File: config.mk
export PLATFORM = asap7
export DESIGN_NAME = ps2_frame_rx_flat
export DESIGN_NICKNAME = d
export VERILOG_FILES = /design/src/rtl/ps2_frame_rx_if.sv /design/src/rtl/ps2_frame_rx.sv /design/src/flat_wrapper.sv
export SDC_FILE = /design/constraint.sdc
export NUM_CORES = 1
export LEC_CHECK = 0
export BUFFER_PORTS_ARGS = -buffer_cell BUFx2_ASAP7_75t_R
export CAP_MARGIN = 20
export CORE_AREA = 1.2 1.2 10.9 11.1
export CORNER = TC
export DETAILED_ROUTE_END_ITERATION = 8
export DIE_AREA = 0 0 12.1 12.3
export HOLD_SLACK_MARGIN = 2.0
export PLACE_DENSITY = 0.68
export SETUP_SLACK_MARGIN = 40.0
export SLEW_MARGIN = 30
export SYNTH_ARGS = -nofsm -noshare
export SYNTH_HDL_FRONTEND = slang
export SYNTH_SLANG_ARGS = --single-unit
File: constraint.sdc
# times in ps, capacitances in fF
create_clock -name clk -period 370 [get_ports clk]
set_clock_uncertainty 5 [all_clocks]
set_input_delay 74 -clock clk [delete_from_list [all_inputs] [get_ports clk]]
set_output_delay 74 -clock clk [all_outputs]
set_load 2 [all_outputs]
File: src/rtl/ps2_frame_rx_if.sv
// Bundle of PS/2 line inputs, the byte handshake and the status outputs of ps2_frame_rx.
// master = line/consumer side, slave = receiver.
interface ps2_frame_rx_if;
    logic       mouse_clock;
    logic       mouse_data;
    logic       rx_en;
    logic       rx_ack;
    logic [7:0] rx_data;
    logic       rx_valid;
    logic       parity_err;
    logic       frame_err;
    logic       overrun;
    logic       busy;

    modport master (
        output mouse_clock, mouse_data, rx_en, rx_ack,
        input  rx_data, rx_valid, parity_err, frame_err, overrun, busy
    );

    modport slave (
        input  mouse_clock, mouse_data, rx_en, rx_ack,
        output rx_data, rx_valid, parity_err, frame_err, overrun, busy
    );
endinterface

File: src/rtl/ps2_frame_rx.sv
// Device-to-host PS/2 frame receiver: sync + glitch filter, frame FSM, one-entry byte holding register.
//  state | meaning
//  IDLE  | waiting for a start bit (data=0 on a strobe while rx_en=1)
//  SHIFT | collecting d0..d7, parity, stop; timeout armed
//  CHECK | one cycle: judge stop/parity, deliver or drop the byte
module ps2_frame_rx #(
    parameter int FILTER_LEN     = 4,
    parameter int TIMEOUT_CYCLES = 10000
) (
    input  logic           clk,
    input  logic           rst_n,
    ps2_frame_rx_if.slave  bus
);
    localparam int FW = $clog2(FILTER_LEN + 1);
    localparam int TW = $clog2(TIMEOUT_CYCLES + 1);

    typedef enum logic [1:0] {IDLE, SHIFT, CHECK} state_t;

    state_t         state_q, state_d;
    logic           clk_s1_q, clk_s2_q, dat_s1_q, dat_s2_q;
    logic           filt_clk_q, filt_clk_d;
    logic [FW-1:0]  filt_cnt_q, filt_cnt_d;
    logic           strobe;
    logic [3:0]     bitcnt_q, bitcnt_d;
    logic [9:0]     sr_q, sr_d;
    logic [TW-1:0]  tmo_q, tmo_d;
    logic [7:0]     rx_data_q, rx_data_d;
    logic           rx_valid_q, rx_valid_d;
    logic           parity_err_q, parity_err_d;
    logic           frame_err_q, frame_err_d;
    logic           overrun_q, overrun_d;

    // Filtered clock follows the synced line only after FILTER_LEN equal samples.
    always_comb begin
        filt_clk_d = filt_clk_q;
        filt_cnt_d = '0;
        strobe     = 1'b0;
        if (clk_s2_q != filt_clk_q) begin
            if (filt_cnt_q == FW'(FILTER_LEN - 1)) begin
                filt_clk_d = clk_s2_q;
                strobe     = filt_clk_q;
            end else begin
                filt_cnt_d = filt_cnt_q + FW'(1);
            end
        end
    end

    always_comb begin
        state_d      = state_q;
        bitcnt_d     = bitcnt_q;
        sr_d         = sr_q;
        tmo_d        = tmo_q;
        rx_data_d    = rx_data_q;
        rx_valid_d   = rx_valid_q;
        overrun_d    = overrun_q;
        parity_err_d = 1'b0;
        frame_err_d  = 1'b0;

        if (bus.rx_ack) begin
            rx_valid_d = 1'b0;
            overrun_d  = 1'b0;
        end
        if (strobe) tmo_d = '0;

        case (state_q)
            IDLE: begin
                if (strobe && bus.rx_en && !dat_s2_q) begin
                    state_d  = SHIFT;
                    bitcnt_d = 4'd1;
                end
            end
            SHIFT: begin
                if (!bus.rx_en) begin
                    state_d = IDLE;
                end else if (strobe) begin
                    sr_d     = {dat_s2_q, sr_q[9:1]};
                    bitcnt_d = bitcnt_q + 4'd1;
                    if (bitcnt_q == 4'd10) state_d = CHECK;
                end else if (tmo_q == TW'(TIMEOUT_CYCLES - 1)) begin
                    frame_err_d = 1'b1;
                    state_d     = IDLE;
                end else begin
                    tmo_d = tmo_q + TW'(1);
                end
            end
            CHECK: begin
                state_d = IDLE;
                if (!sr_q[9]) begin
                    frame_err_d = 1'b1;
                end else if (!(^sr_q[8:0])) begin
                    parity_err_d = 1'b1;
                end else if (!rx_valid_q || bus.rx_ack) begin
                    // a same-cycle ack frees the register, so the new byte wins
                    rx_data_d  = sr_q[7:0];
                    rx_valid_d = 1'b1;
                end else begin
                    overrun_d = 1'b1;
                end
            end
            default: state_d = IDLE;
        endcase
    end

    always_ff @(posedge clk or negedge rst_n) begin
        if (!rst_n) begin
            clk_s1_q     <= 1'b1;
            clk_s2_q     <= 1'b1;
            dat_s1_q     <= 1'b1;
            dat_s2_q     <= 1'b1;
            filt_clk_q   <= 1'b1;
            filt_cnt_q   <= '0;
            state_q      <= IDLE;
            bitcnt_q     <= '0;
            sr_q         <= '0;
            tmo_q        <= '0;
            rx_data_q    <= '0;
            rx_valid_q   <= 1'b0;
            parity_err_q <= 1'b0;
            frame_err_q  <= 1'b0;
            overrun_q    <= 1'b0;
        end else begin
            clk_s1_q     <= bus.mouse_clock;
            clk_s2_q     <= clk_s1_q;
            dat_s1_q     <= bus.mouse_data;
            dat_s2_q     <= dat_s1_q;
            filt_clk_q   <= filt_clk_d;
            filt_cnt_q   <= filt_cnt_d;
            state_q      <= state_d;
            bitcnt_q     <= bitcnt_d;
            sr_q         <= sr_d;
            tmo_q        <= tmo_d;
            rx_data_q    <= rx_data_d;
            rx_valid_q   <= rx_valid_d;
            parity_err_q <= parity_err_d;
            frame_err_q  <= frame_err_d;
            overrun_q    <= overrun_d;
        end
    end

    assign bus.rx_data    = rx_data_q;
    assign bus.rx_valid   = rx_valid_q;
    assign bus.parity_err = parity_err_q;
    assign bus.frame_err  = frame_err_q;
    assign bus.overrun    = overrun_q;
    assign bus.busy       = (state_q != IDLE);
endmodule

File: src/flat_wrapper.sv
// flat-port wrapper written by rule: the top's interface ports become plain ports
module ps2_frame_rx_flat 
#(
    parameter int FILTER_LEN     = 4,
    parameter int TIMEOUT_CYCLES = 10000
)
  (clk, rst_n, bus_mouse_clock, bus_mouse_data, bus_rx_en, bus_rx_ack, bus_rx_data, bus_rx_valid, bus_parity_err, bus_frame_err, bus_overrun, bus_busy);
  ps2_frame_rx_if bus_i ();
  input  logic clk;
  input  logic rst_n;
  input wire logic [$bits(bus_i.mouse_clock)-1:0] bus_mouse_clock;
  input wire logic [$bits(bus_i.mouse_data)-1:0] bus_mouse_data;
  input wire logic [$bits(bus_i.rx_en)-1:0] bus_rx_en;
  input wire logic [$bits(bus_i.rx_ack)-1:0] bus_rx_ack;
  output wire logic [$bits(bus_i.rx_data)-1:0] bus_rx_data;
  output wire logic [$bits(bus_i.rx_valid)-1:0] bus_rx_valid;
  output wire logic [$bits(bus_i.parity_err)-1:0] bus_parity_err;
  output wire logic [$bits(bus_i.frame_err)-1:0] bus_frame_err;
  output wire logic [$bits(bus_i.overrun)-1:0] bus_overrun;
  output wire logic [$bits(bus_i.busy)-1:0] bus_busy;
  assign bus_i.mouse_clock = bus_mouse_clock;
  assign bus_i.mouse_data = bus_mouse_data;
  assign bus_i.rx_en = bus_rx_en;
  assign bus_i.rx_ack = bus_rx_ack;
  assign bus_rx_data = bus_i.rx_data;
  assign bus_rx_valid = bus_i.rx_valid;
  assign bus_parity_err = bus_i.parity_err;
  assign bus_frame_err = bus_i.frame_err;
  assign bus_overrun = bus_i.overrun;
  assign bus_busy = bus_i.busy;
  ps2_frame_rx #(.FILTER_LEN(FILTER_LEN), .TIMEOUT_CYCLES(TIMEOUT_CYCLES)) u_core (.clk(clk), .rst_n(rst_n), .bus(bus_i));
endmodule
File: asap7_excerpts/config.mk
# From asap7/config.mk (excerpt)
# The design's config.mk overrides what is set with ?=.
export DONT_USE_CELLS          = *x1p*_ASAP7* *xp*_ASAP7*
export DONT_USE_CELLS          += SDF* ICG*
export PLACE_DENSITY ?= 0.60
export MIN_ROUTING_LAYER       ?= M2
export MIN_CLK_ROUTING_LAYER   ?= M4
export MAX_ROUTING_LAYER       ?= M7
File: asap7_excerpts/tech.lef
# From asap7/lef/asap7_tech_1x_201209.lef (excerpt)
LAYER M2
  TYPE ROUTING ;
  DIRECTION HORIZONTAL ;
  WIDTH 0.018 ;
  PITCH 0.045 0.036 ;
END M2
LAYER M3
  TYPE ROUTING ;
  DIRECTION VERTICAL ;
  PITCH 0.036 ;
  WIDTH 0.018 ;
END M3
LAYER M4
  TYPE ROUTING ;
  DIRECTION HORIZONTAL ;
  PITCH 0.048 ;
  WIDTH 0.024 ;
END M4
LAYER M5
  TYPE ROUTING ;
  DIRECTION VERTICAL ;
  PITCH 0.048 ;
  WIDTH 0.024 ;
END M5
LAYER M6
  TYPE ROUTING ;
  DIRECTION HORIZONTAL ;
  PITCH 0.064 ;
  WIDTH 0.032 ;
END M6
LAYER M7
  TYPE ROUTING ;
  DIRECTION VERTICAL ;
  PITCH 0.064 ;
  WIDTH 0.032 ;
  TYPE ROUTING ;
  DIRECTION VERTICAL ;
END M7
# From asap7/lef/asap7sc7p5t_28_R_1x_220121a.lef (excerpt)
SITE asap7sc7p5t
  CLASS CORE ;
  SIZE 0.054 BY 0.270 ;
END asap7sc7p5t
File: asap7_excerpts/setRC.tcl
# From asap7/setRC.tcl (excerpt)
# Resistance in kohm and capacitance in fF, per um of wire. Final timing uses extracted values instead.
set_layer_rc -layer M2 -resistance 4.62311E-02 -capacitance 1.84542E-01
set_layer_rc -layer M3 -resistance 3.63251E-02 -capacitance 1.53955E-01
set_layer_rc -layer M4 -resistance 2.03083E-02 -capacitance 1.89434E-01
set_layer_rc -layer M5 -resistance 1.93005E-02 -capacitance 1.71593E-01
set_layer_rc -layer M6 -resistance 1.18619E-02 -capacitance 1.76146E-01
set_layer_rc -layer M7 -resistance 1.25311E-02 -capacitance 1.47030E-01
set_wire_rc -signal -resistance 3.23151E-02 -capacitance 1.73323E-01
set_wire_rc -clock -resistance 5.13971E-02 -capacitance 1.44549E-01
File: asap7_excerpts/cells.lib
/* An excerpt, not the whole library; the values are those that the flow read. Cells: for some kinds
   of gate, the type with the most total area after synthesis of run 1. It also covers part of the
   worst setup path after layout of run 1. Some of that path's arcs have their delay table, in full.
   Where several tables fit an arc's edges, the slowest sets its delay; tables that set no delay on
   this path are left out. Units and nominal conditions, the same in each file, are given once.
   Everything else is left out. */
/* asap7/lib/NLDM/asap7sc7p5t_AO_RVT_TT_nldm_211120.lib.gz */
library (asap7sc7p5t_AO_RVT_TT_nldm_211120) {
  delay_model : table_lookup;
  capacitive_load_unit (1,ff);
  leakage_power_unit : "1pW";
  time_unit : "1ps";
  voltage_unit : "1V";
  input_threshold_pct_fall : 50;
  input_threshold_pct_rise : 50;
  nom_temperature : 25;
  nom_voltage : 0.7;
  output_threshold_pct_fall : 50;
  output_threshold_pct_rise : 50;
  slew_lower_threshold_pct_fall : 10;
  slew_lower_threshold_pct_rise : 10;
  slew_upper_threshold_pct_fall : 90;
  slew_upper_threshold_pct_rise : 90;
  operating_conditions (PVT_0P7V_25C) {
    process : 1;
    temperature : 25;
    voltage : 0.7;
  }
  cell (AOI21x1_ASAP7_75t_R) {
    area : 0.11664;
    leakage_power () {
      value : 126.959;
    }
    pin (Y) {
      direction : output;
      function : "(!A1 * !B) + (!A2 * !B)";
      max_capacitance : 23.04;
    }
    pin (A1) {
      direction : input;
      capacitance : 1.11252;
      rise_capacitance : 1.09883;
      fall_capacitance : 1.11252;
    }
    pin (A2) {
      direction : input;
      capacitance : 0.963289;
      rise_capacitance : 0.963289;
      fall_capacitance : 0.962465;
    }
    pin (B) {
      direction : input;
      capacitance : 1.13437;
      rise_capacitance : 1.13437;
      fall_capacitance : 1.1324;
    }
  }
}
/* asap7/lib/NLDM/asap7sc7p5t_SEQ_RVT_TT_nldm_220123.lib */
library (asap7sc7p5t_SEQ_RVT_TT_nldm_220123) {
  cell (DFFASRHQNx1_ASAP7_75t_R) {
    area : 0.37908;
    leakage_power () {
      value : 288.555;
    }
    pin (QN) {
      direction : output;
      function : "IQN";
      max_capacitance : 46.08;
    }
    pin (CLK) {
      direction : input;
      capacitance : 0.462899;
      rise_capacitance : 0.462899;
      fall_capacitance : 0.461096;
    }
    pin (D) {
      direction : input;
      capacitance : 0.561679;
      rise_capacitance : 0.561679;
      fall_capacitance : 0.558755;
    }
    pin (RESETN) {
      direction : input;
      capacitance : 0.73979;
      rise_capacitance : 0.73979;
      fall_capacitance : 0.737324;
    }
    pin (SETN) {
      direction : input;
      capacitance : 1.07945;
      rise_capacitance : 1.07724;
      fall_capacitance : 1.07945;
    }
    ff (IQN,IQNN) {
      clear : "!SETN";
      clocked_on : "CLK";
      next_state : "!D";
      preset : "!RESETN";
    }
  }
}
/* asap7/lib/NLDM/asap7sc7p5t_SIMPLE_RVT_TT_nldm_211120.lib.gz */
library (asap7sc7p5t_SIMPLE_RVT_TT_nldm_211120) {
  lu_table_template (delay_template_7x7_x1) {
    variable_1 : input_net_transition;
    variable_2 : total_output_net_capacitance;
  }
  cell (AND3x1_ASAP7_75t_R) {
    area : 0.08748;
    leakage_power () {
      value : 100.76;
    }
    pin (Y) {
      direction : output;
      function : "(A * B * C)";
      max_capacitance : 46.08;
    }
    pin (A) {
      direction : input;
      capacitance : 0.589755;
      rise_capacitance : 0.589102;
      fall_capacitance : 0.589755;
    }
    pin (B) {
      direction : input;
      capacitance : 0.553015;
      rise_capacitance : 0.553015;
      fall_capacitance : 0.541101;
    }
    pin (C) {
      direction : input;
      capacitance : 0.55229;
      rise_capacitance : 0.55229;
      fall_capacitance : 0.539277;
    }
  }
  cell (OR4x1_ASAP7_75t_R) {
    area : 0.10206;
    pin (Y) {
      direction : output;
      function : "(A) + (B) + (C) + (D)";
      max_capacitance : 46.08;
      timing () {
        related_pin : "D";
        timing_sense : positive_unate;
        timing_type : combinational;
        cell_fall (delay_template_7x7_x1) {
          index_1 ("5, 10, 20, 40, 80, 160, 320");
          index_2 ("0.72, 1.44, 2.88, 5.76, 11.52, 23.04, 46.08");
          values ( \
            "36.674, 40.7448, 47.3437, 58.3922, 78.1093, 115.792, 190.54", \
            "37.6846, 41.7428, 48.3407, 59.393, 79.099, 116.809, 191.546", \
            "39.549, 43.6281, 50.2253, 61.2706, 80.98, 118.685, 193.412", \
            "42.9612, 47.0284, 53.5922, 64.6341, 84.3385, 122.039, 196.768", \
            "47.8582, 52.0525, 58.8766, 70.0989, 89.9795, 127.712, 202.461", \
            "54.7942, 59.236, 66.3184, 77.8726, 98.0583, 136.125, 210.858", \
            "65.7483, 70.5089, 78.165, 90.1969, 110.737, 148.931, 224.166" \
          );
        }
      }
    }
    pin (A) {
      direction : input;
      capacitance : 0.596175;
      rise_capacitance : 0.596175;
      fall_capacitance : 0.592498;
    }
    pin (B) {
      direction : input;
      capacitance : 0.551855;
      rise_capacitance : 0.541074;
      fall_capacitance : 0.551855;
    }
    pin (C) {
      direction : input;
      capacitance : 0.547777;
      rise_capacitance : 0.537029;
      fall_capacitance : 0.547777;
    }
    pin (D) {
      direction : input;
      capacitance : 0.567232;
      rise_capacitance : 0.554792;
      fall_capacitance : 0.567232;
    }
  }
  cell (XNOR2x1_ASAP7_75t_R) {
    area : 0.17496;
    pin (Y) {
      direction : output;
      function : "(A * B) + (!A * !B)";
      max_capacitance : 46.08;
      timing () {
        related_pin : "B";
        timing_sense : negative_unate;
        timing_type : combinational;
        when : "!A";
        cell_rise (delay_template_7x7_x1) {
          index_1 ("5, 10, 20, 40, 80, 160, 320");
          index_2 ("0.72, 1.44, 2.88, 5.76, 11.52, 23.04, 46.08");
          values ( \
            "10.1242, 13.0372, 18.7106, 29.9087, 52.2029, 96.7051, 185.629", \
            "11.5028, 14.4283, 20.1253, 31.3396, 53.6465, 98.1679, 187.09", \
            "13.9732, 17.0987, 22.7931, 34.0636, 56.2864, 100.843, 189.782", \
            "17.5456, 21.2578, 27.8276, 39.3566, 61.7714, 106.308, 195.071", \
            "22.6463, 27.2954, 35.4204, 49.0913, 72.5696, 117.026, 205.935", \
            "29.7782, 35.7739, 46.3517, 62.8965, 91.4017, 138.868, 228.032", \
            "40.2889, 48.3615, 61.8133, 83.3648, 118.986, 176.064, 270.828" \
          );
        }
      }
    }
    pin (A) {
      direction : input;
      capacitance : 1.51956;
      rise_capacitance : 1.48636;
      fall_capacitance : 1.51956;
    }
    pin (B) {
      direction : input;
      capacitance : 1.51635;
      rise_capacitance : 1.50544;
      fall_capacitance : 1.51635;
    }
  }
}
Use of the excerpt's cells after synthesis of run 1
cells by type
  library cell                   number  total area (um2)
  DFFASRHQNx1                    50      18.954
  AOI21x1                        17      1.983
  AND3x1                         20      1.750
  OR4x1                          5       0.510
  XNOR2x1                        1       0.175
  types not in the excerpt (21)  138     12.772
  total                          231     36.144

Slew, load and delay along the final worst setup path of run 1
Extracted parasitics: loads include the wires, and delays are computed at the effective capacitance, not at the whole load.

start of the path
  kind = register to register
  launch clock arrival = 55.1 ps

arcs
  library cell  pins       edge in and out  wire delay to the input (ps)  slew at the input (ps)  output load (fF)  cell delay (ps)
  DFFASRHQNx1   CLK -> QN  rise -> fall     0.0                           39.2                    2.88              77.5
  OR4x1         D -> Y     fall -> fall     0.5                           38.6                    2.98              53.6
  OR5x1         A -> Y     fall -> fall     0.3                           30.3                    4.74              61.5
  OR3x1         C -> Y     fall -> fall     0.3                           47.2                    1.76              40.7
  OR3x1         C -> Y     fall -> fall     0.1                           20.1                    1.59              35.3
  XNOR2x1       B -> Y     fall -> rise     0.1                           18.5                    1.05              15.0
  AND2x4        B -> Y     rise -> rise     0.1                           18.9                    0.60              20.2

end of the path
  data arrival time = 360.3 ps
  data required time = 406.4 ps
  path slack = 46.1 ps

==> summary.md, run 1 <==
| Metric | Value |
|---|---|
| Worst-Margin Slew | `164 ps` |
| Worst hold path class | `input port to flip-flop` |
| Mapped Area | `36.1 µm²` |
| Crit-path max FO | `6` |
| Crit Path Category | `flip-flop to flip-flop` |
| Seq cells post-synth | `50` |
| GPL Wtd Cong | `0.544` |
| M2 WL | `211 µm` |
| Post-Layout Inst Area | `42.5 µm²` |
| Status | `finished clean` |
| Mean Syn Cell Area | `0.156 µm²` |
| Total of max-cap violations | `0` |
| Switching Share | `29.9%` |
| Remaining DRCs | `0` |
| # IOs | `19` |
| First-pass GRT wire length | `936 µm` |
| Longest Clk Path Bufs | `2` |
| Final Setup Violations | `0` |
| Initial core utilization | `38.7%` |
| Post-synthesis sequential area ratio | `52.4%` |
| Vias in the first global route | `2,094` |
| Slowest-stage cell, CP | `DFFASRHQNx1` |
| Port bufs | `18` |
| Gr usage total | `4.72%` |
| Max VDD drop | `1.73 mV` |
| Total CTS buffers | `5` |
| Crit-path max cell delay | `77 ps` |
| CP most frequent cell | `OR3x1` |
| Comb pwr share | `17.0%` |
| Internal power | `0.000189 W` |
| CTS clk-pin slew, worst paths | `43 ps` |
| Core region area | `93.4 µm²` |
| Net Sw Power | `0.0000804 W` |
| 1st-iter DRT viols | `64` |
| Post-layout util | `45.5%` |
| Clock share of power | `31.5%` |
| Post-DP HPWL | `410 µm` |
| Die width | `12.1 µm` |
| Largest net degree at the start of global routing | `35` |
| Leak Pwr | `32.0 nW` |
| Worst setup EP type | `flip-flop` |
| Power Density | `6330 mW/mm²` |
| Final critical-path required period | `324 ps` |
| PostCTS Resize Cnt | `0` |
| CP required | `406 ps` |
| CTS sink cnt | `50` |
| Drt pass-1 iters | `3` |
| FMAX | `3090 MHz` |
| DR WL M4 | `46 µm` |
| Post-Synthesis Cells | `231` |
| Antenna cells | `0` |
| Final ANT Viol Nets | `0` |
| # nets final | `310` |
| Worst-Skew Late Latency | `57 ps` |
| Setup_tns | `0 ps` |
| Share of layout cells above drive strength 1 | `24.6%` |
| CP Data Arrival Time | `360 ps` |
| CTS H-tree lvls | `2` |
| Post-Place Cell Area | `41.3 µm²` |
| Final slew viol count | `0` |
| DR WL M3 | `285 µm` |
| Clock Root Buffer | `BUFx2` |
| Reg power frac | `51.6%` |
| Post-route setup slack | `46.1 ps` |
| Post-synth ARST share | `100%` |
| Netlist cell types | `26` |
| Pre-CTS WS | `42.1 ps` |
| Crit share post-route | `87.5%` |
| WHS | `20.8 ps` |
| Row count | `36` |
| DR WL/cell | `1.46 µm` |
| Warnings from Yosys | `1` |
| Crit-path cells | `OR4x1 -> OR5x1 -> OR3x1 -> OR3x1 -> XNOR2x1 -> AND2x4` |
| Chip height | `12.3 µm` |
| Final Hold Vio Count | `0` |
| Slew HR | `48.9%` |
| Global route total overflow | `0` |
| Die area | `149 µm²` |
| Prevailing post-synth register cell | `DFFASRHQNx1` |
| Total wire length | `551 µm` |
| Fillcell total | `466` |
| Unrepaired setup endpoints after global routing | `true` |
| Startpoint types | `flip-flop` |
| Drt via density | `5.98` |
| CTS tree | `built` |
| P&R area growth vs syn | `17.6%` |
| DR vias | `2,254` |
## cell usage after synthesis (2+ instances only)
cell type,count,share of area [%]
DFFASRHQNx1,50,52
INVx1,27,3.3
AND3x1,20,4.8
AOI21x1,17,5.5
AND4x1,13,3.7
AND2x2,12,2.9
NAND2x1,12,2.9
OR3x1,10,2.4
XOR2x2,9,4.0
BUFx2,8,1.6
NOR2x1,8,1.9
AO21x1,7,1.7
XNOR2x2,7,3.1
OA211x2,5,1.6
OR4x1,5,1.4
OAI21x1,4,1.3
OA21x2,3,0.85
OR2x2,3,0.73
AO32x1,2,0.65
BUFx3,2,0.48
NAND3x1,2,0.89
## state kept, by name (all words and copies together), names as in the netlist, 2 cells and up
register / count
u_core.sr_q: 10
u_core.filt_cnt_q: 3
u_core.state_q: 2
u_core.bus.rx_data: 8
u_core.tmo_q: 14
u_core.bitcnt_q: 4
## area by class of cell
cell class,instances,area (µm²),area share (%)
flip-flops and latches,50,19.0,44.6
clock buffers,8,0.816,1.92
multi-input cells,143,15.2,35.8
inverters,27,1.18,2.78
well taps,72,2.10,4.94
tie cells,50,2.19,5.14
repair buffers,27,2.07,4.87
## power by group through the flow
stage               Clock [W]  Combinational (W)  Sequential, W
finish              0.0000847          0.0000456       0.000139
global route        0.0000915          0.0000485       0.000139
CTS                 0.0000867          0.0000433       0.000139
detailed placement          0          0.0000429       0.000144
global placement            0          0.0000423       0.000143
floorplan                   0          0.0000362       0.000142
## worst paths after layout
| kind | startpoint | end | slack, ps | depth (start not counted) |
|---|---|---|---|---|
| worst max-delay path | u_core.tmo_q[0]$_DFF_PN0_ | u_core.tmo_q[13]$_DFF_PN0_ | 46 | 6 |
| max in group asynchronous | rst_n | u_core.bus.rx_data[2]$_DFFE_PN0P_ | 235 | 2 |
| worst min-delay path | bus_mouse_data | u_core.dat_s1_q$_DFF_PN1_ | 21 | 2 |
| worst min register to register | u_core.dat_s1_q$_DFF_PN1_ | u_core.dat_s2_q$_DFF_PN1_ | 41 | 1 |
| min in group asynchronous | rst_n | u_core.filt_cnt_q[2]$_DFF_PN0_ | 32 | 1 |
| worst max register to register | u_core.tmo_q[0]$_DFF_PN0_ | u_core.tmo_q[13]$_DFF_PN0_ | 46 | 6 |
## routing by layer
| layer | vias to the layer above | global-route usage (%) | share of wire (%) |
|---|---|---|---|
| M5 | 0 | 1.25 | 1.5 |
| M4 | 9 | 1.51 | 8.3 |
| M7 | - | 0 | 0 |
| M6 | 0 | 0 | 0 |
| M2 | 1272 | 10.1 | 38 |
| M1 | 868 | - | - |
| M3 | 105 | 10.1 | 52 |
## worst max-delay path, delay by kind of cell, from the launching register on
family,cells,cell delay (ps)
simple gates,5,211
flops,1,77
xor+xnor,1,15
## stage by stage
stage / total power, W / instances
5_1_grt: 0.000279 / 377
3_5_place_dp: 0.000187 / 364
4_1_cts: 0.000269 / 374
6_report: 0.000269 / 377
2_1_floorplan: 0.000178 / 280
3_3_place_gp: 0.000186 / 364
## kinds of logic after synthesis
family                 count (synthesis)  synth area share (%)
AO/OA/AOI/OAI                         39                  12.1
XOR/XNOR                              17                  7.58
buffers and inverters                 37                  5.37
flip-flops                            50                  52.4
other                                  1                 0.121
AND/OR/NAND/NOR                       87                  22.4
## layout by cell type, fill, tap and decap left out, types with 7 or more instances in the layout
cell type and n:
BUFx2 26, NOR2x1 8, AOI21x1 17, NAND2x1 12, TIEHIx1 50, XNOR2x2 7
OR3x1 10, XOR2x2 9, DFFASRHQNx1 50, INVx1 27, AND2x2 12, AND4x1 13
AO21x1 7, BUFx3 7, AND3x1 20
## repair_timing
action                     in CTS  in global routing
pin swaps                       1                  0
hold buffers                    2                  0
setup buffers                   0                  3
setup endpoints to repair       1                  6
hold endpoints to repair        2                  0
Power figures use the tool's default switching activity.
==> inputs of run 2 (changes only) <==
Settings changed: ABC_CLOCK_PERIOD_IN_PS set to 370, CORE_AREA 1.2 1.2 10.9 11.1 to 1.2 1.2 9.5 9.7, DIE_AREA 0 0 12.1 12.3 to 0 0 10.7 10.9, PLACE_DENSITY 0.68 to 0.84, RECOVER_POWER set to 50.
==> summary.md, run 2 (same netlist as run 1, synthesis figures left out) <==
| Metric | Value |
|---|---|
| # nets final | `314 (+1.3%)` |
| 1st-iter DRT viols | `53 (-17%)` |
| Gr usage total | `5.71% (+0.99 points)` |
| Crit Path Category | `flip-flop to flip-flop` |
| CP required | `409 ps (+3 ps)` |
| P&R area growth vs syn | `17.2%` |
| # IOs | `19 (unchanged)` |
| Reg power frac | `53.2% (+1.6 points)` |
| Initial core utilization | `54.4% (+16 points)` |
| Crit share post-route | `88.4% (+0.87 points)` |
| Clock share of power | `28.7% (-2.8 points)` |
| Slew HR | `46.2% (-2.7 points)` |
| Final ANT Viol Nets | `0 (unchanged)` |
| R2r endpoint | `u_core.tmo_q[13]$_DFF_PN0_` |
| Clock Root Buffer | `BUFx2` |
| Post-DP HPWL | `386 µm (-5.9%)` |
| Worst-Skew Late Latency | `57 ps (about the same)` |
| CTS H-tree lvls | `2 (unchanged)` |
| R2R Setup Slk | `43 ps (-3 ps)` |
| WHS | `21.8 ps (+0.981 ps)` |
| FMAX | `3060 MHz (-0.99%)` |
| DR WL/cell | `1.39 µm (-4.9%)` |
| Core region area | `66.5 µm² (-29%)` |
| Global route total overflow | `0 (unchanged)` |
| CTS sink cnt | `50 (unchanged)` |
| Net Sw Power | `0.0000825 W (+2.6%)` |
| Worst hold endpoint | `u_core.dat_s1_q$_DFF_PN1_` |
| Longest Clk Path Bufs | `2 (unchanged)` |
| Antenna cells | `0 (unchanged)` |
| Row count | `30 (-17%)` |
| Drt via density | `5.96 (-0.23%)` |
| Internal power | `0.000177 W (-5.9%)` |
| Unrepaired setup endpoints after global routing | `true` |
| Status | `finished clean` |
| Power Density | `6140 mW/mm² (-3.0%)` |
| Post-Layout Inst Area | `42.4 µm² (-0.34%)` |
| Post-Place Cell Area | `41.1 µm² (-0.49%)` |
| Largest reg by FF count | `u_core.tmo_q` |
| Final slew viol count | `0 (unchanged)` |
| Worst hold path class | `input port to flip-flop` |
| Number of flip-flops in the largest register | `14 (unchanged)` |
| Remaining DRCs | `0 (unchanged)` |
| Hold depth | `2 (unchanged)` |
| Vias in the first global route | `2,090 (-0.19%)` |
| Commonest cells after routing, fill and taps aside | `DFFASRHQNx1, TIEHIx1, INVx1` |
| Die area | `117 µm² (-22%)` |
| Final critical-path required period | `327 ps (+3.23 ps)` |
| Die width | `10.7 µm (-12%)` |
| GPL Wtd Cong | `0.512 (-5.7%)` |
| Total wire length | `513 µm (-6.9%)` |
| Drt pass-1 iters | `2 (-1)` |
| Worst-Margin Slew | `172 ps (+8.51 ps)` |
| Comb pwr share | `18.2% (+1.2 points)` |
| CP Data Arrival Time | `366 ps (+6 ps)` |
| First-pass GRT wire length | `895 µm (-4.4%)` |
| Setup_tns | `0 ps (unchanged)` |
| Leak Pwr | `32.6 nW (+1.8%)` |
| Final Hold Vio Count | `0 (unchanged)` |
| Worst setup EP type | `flip-flop` |
| CTS tree | `built` |
| DR vias | `2,201 (-2.4%)` |
| Port bufs | `18 (unchanged)` |
| Max VDD drop | `1.96 mV (+13%)` |
| Final Setup Violations | `0 (unchanged)` |
| Total CTS buffers | `5 (unchanged)` |
| CTS clk-pin slew, worst paths | `43 ps (about the same)` |
| Reg2Reg Launch Point | `u_core.tmo_q[3]$_DFF_PN0_` |
| Switching Share | `31.7% (+1.8 points)` |
| Worst hold start | `bus_mouse_data` |
| Reg2reg path depth | `6 (unchanged)` |
| Largest net degree at the start of global routing | `38 (+8.6%)` |
| Crit-path max FO | `6 (unchanged)` |
| Total of max-cap violations | `0 (unchanged)` |
| Share of layout cells above drive strength 1 | `25.6% (+0.98 points)` |
| Chip height | `10.9 µm (-11%)` |
| Startpoint types | `flip-flop` |
[run 2: how the worst max path moves through the flow]
stage	startpoint	end	slack (ps)	cells past startpoint
2_1_floorplan	u_core.tmo_q[0]$_DFF_PN0_	u_core.tmo_q[13]$_DFF_PN0_	54	6
3_3_place_gp	u_core.tmo_q[0]$_DFF_PN0_	u_core.tmo_q[13]$_DFF_PN0_	47	6
3_5_place_dp	u_core.tmo_q[0]$_DFF_PN0_	u_core.tmo_q[13]$_DFF_PN0_	44	6
4_1_cts	u_core.tmo_q[1]$_DFF_PN0_	u_core.tmo_q[13]$_DFF_PN0_	42	6
5_1_grt	u_core.tmo_q[3]$_DFF_PN0_	u_core.tmo_q[13]$_DFF_PN0_	38	6
6_report	u_core.tmo_q[3]$_DFF_PN0_	u_core.tmo_q[13]$_DFF_PN0_	43	6
[run 2: routing by layer]
metal	part of all wire [%]	wire length, µm	track usage (%)	up-vias
M1	-	-	-	877
M2	36	187	12.0	1219
M3	52	267	12.1	95
M4	9.4	48	2.04	10
M5	1.9	10	1.51	0
M6	0	0	0	0
M7	0	0	0	-
[run 2: repair_timing]
action,4_1_cts,5_1_grt
setup buffers,1,5
resized for setup,0,0
endpoints found under the setup margin,1,4
endpoints found under the hold margin,0,2
hold buffers,0,2
[run 2: worst max-delay path: stages, from the launching register on]
cell	delay [ps]
DFFASRHQNx1	77
OR4x1	53
OR5x1	69
OR3x1	40
OR3x1	35
XNOR2x1	15
AND2x4	20
[run 2: through the flow]
stage	total power (W)	instances	setup slack, ps	util, %
floorplan	0.000178	280	53.8	-
global placement	0.000186	353	47.4	61.8
detailed placement	0.000187	353	43.6	61.8
CTS	0.000260	362	41.6	63.0
global route	0.000269	369	37.6	63.7
finish	0.000260	369	42.9	63.7
[run 2: layout make-up]
| class | instances | area, µm² |
|---|---|---|
| fillers | 344 | 24.1 |
| flip-flops and latches | 50 | 19.0 |
| multi-input cells | 143 | 15.2 |
| repair buffers | 31 | 2.41 |
| tie cells | 50 | 2.19 |
| well taps | 60 | 1.75 |
| inverters | 27 | 1.18 |
| clock buffers | 6 | 0.539 |
| clock inverters | 2 | 0.146 |
[run 2: power by group through the flow]
stage | clock network, W | logic (W) | registers [W]
floorplan | 0 | 0.0000362 | 0.000142
global placement | 0 | 0.0000424 | 0.000143
detailed placement | 0 | 0.0000434 | 0.000143
CTS | 0.0000756 | 0.0000460 | 0.000138
global route | 0.0000801 | 0.0000499 | 0.000139
finish | 0.0000745 | 0.0000473 | 0.000138
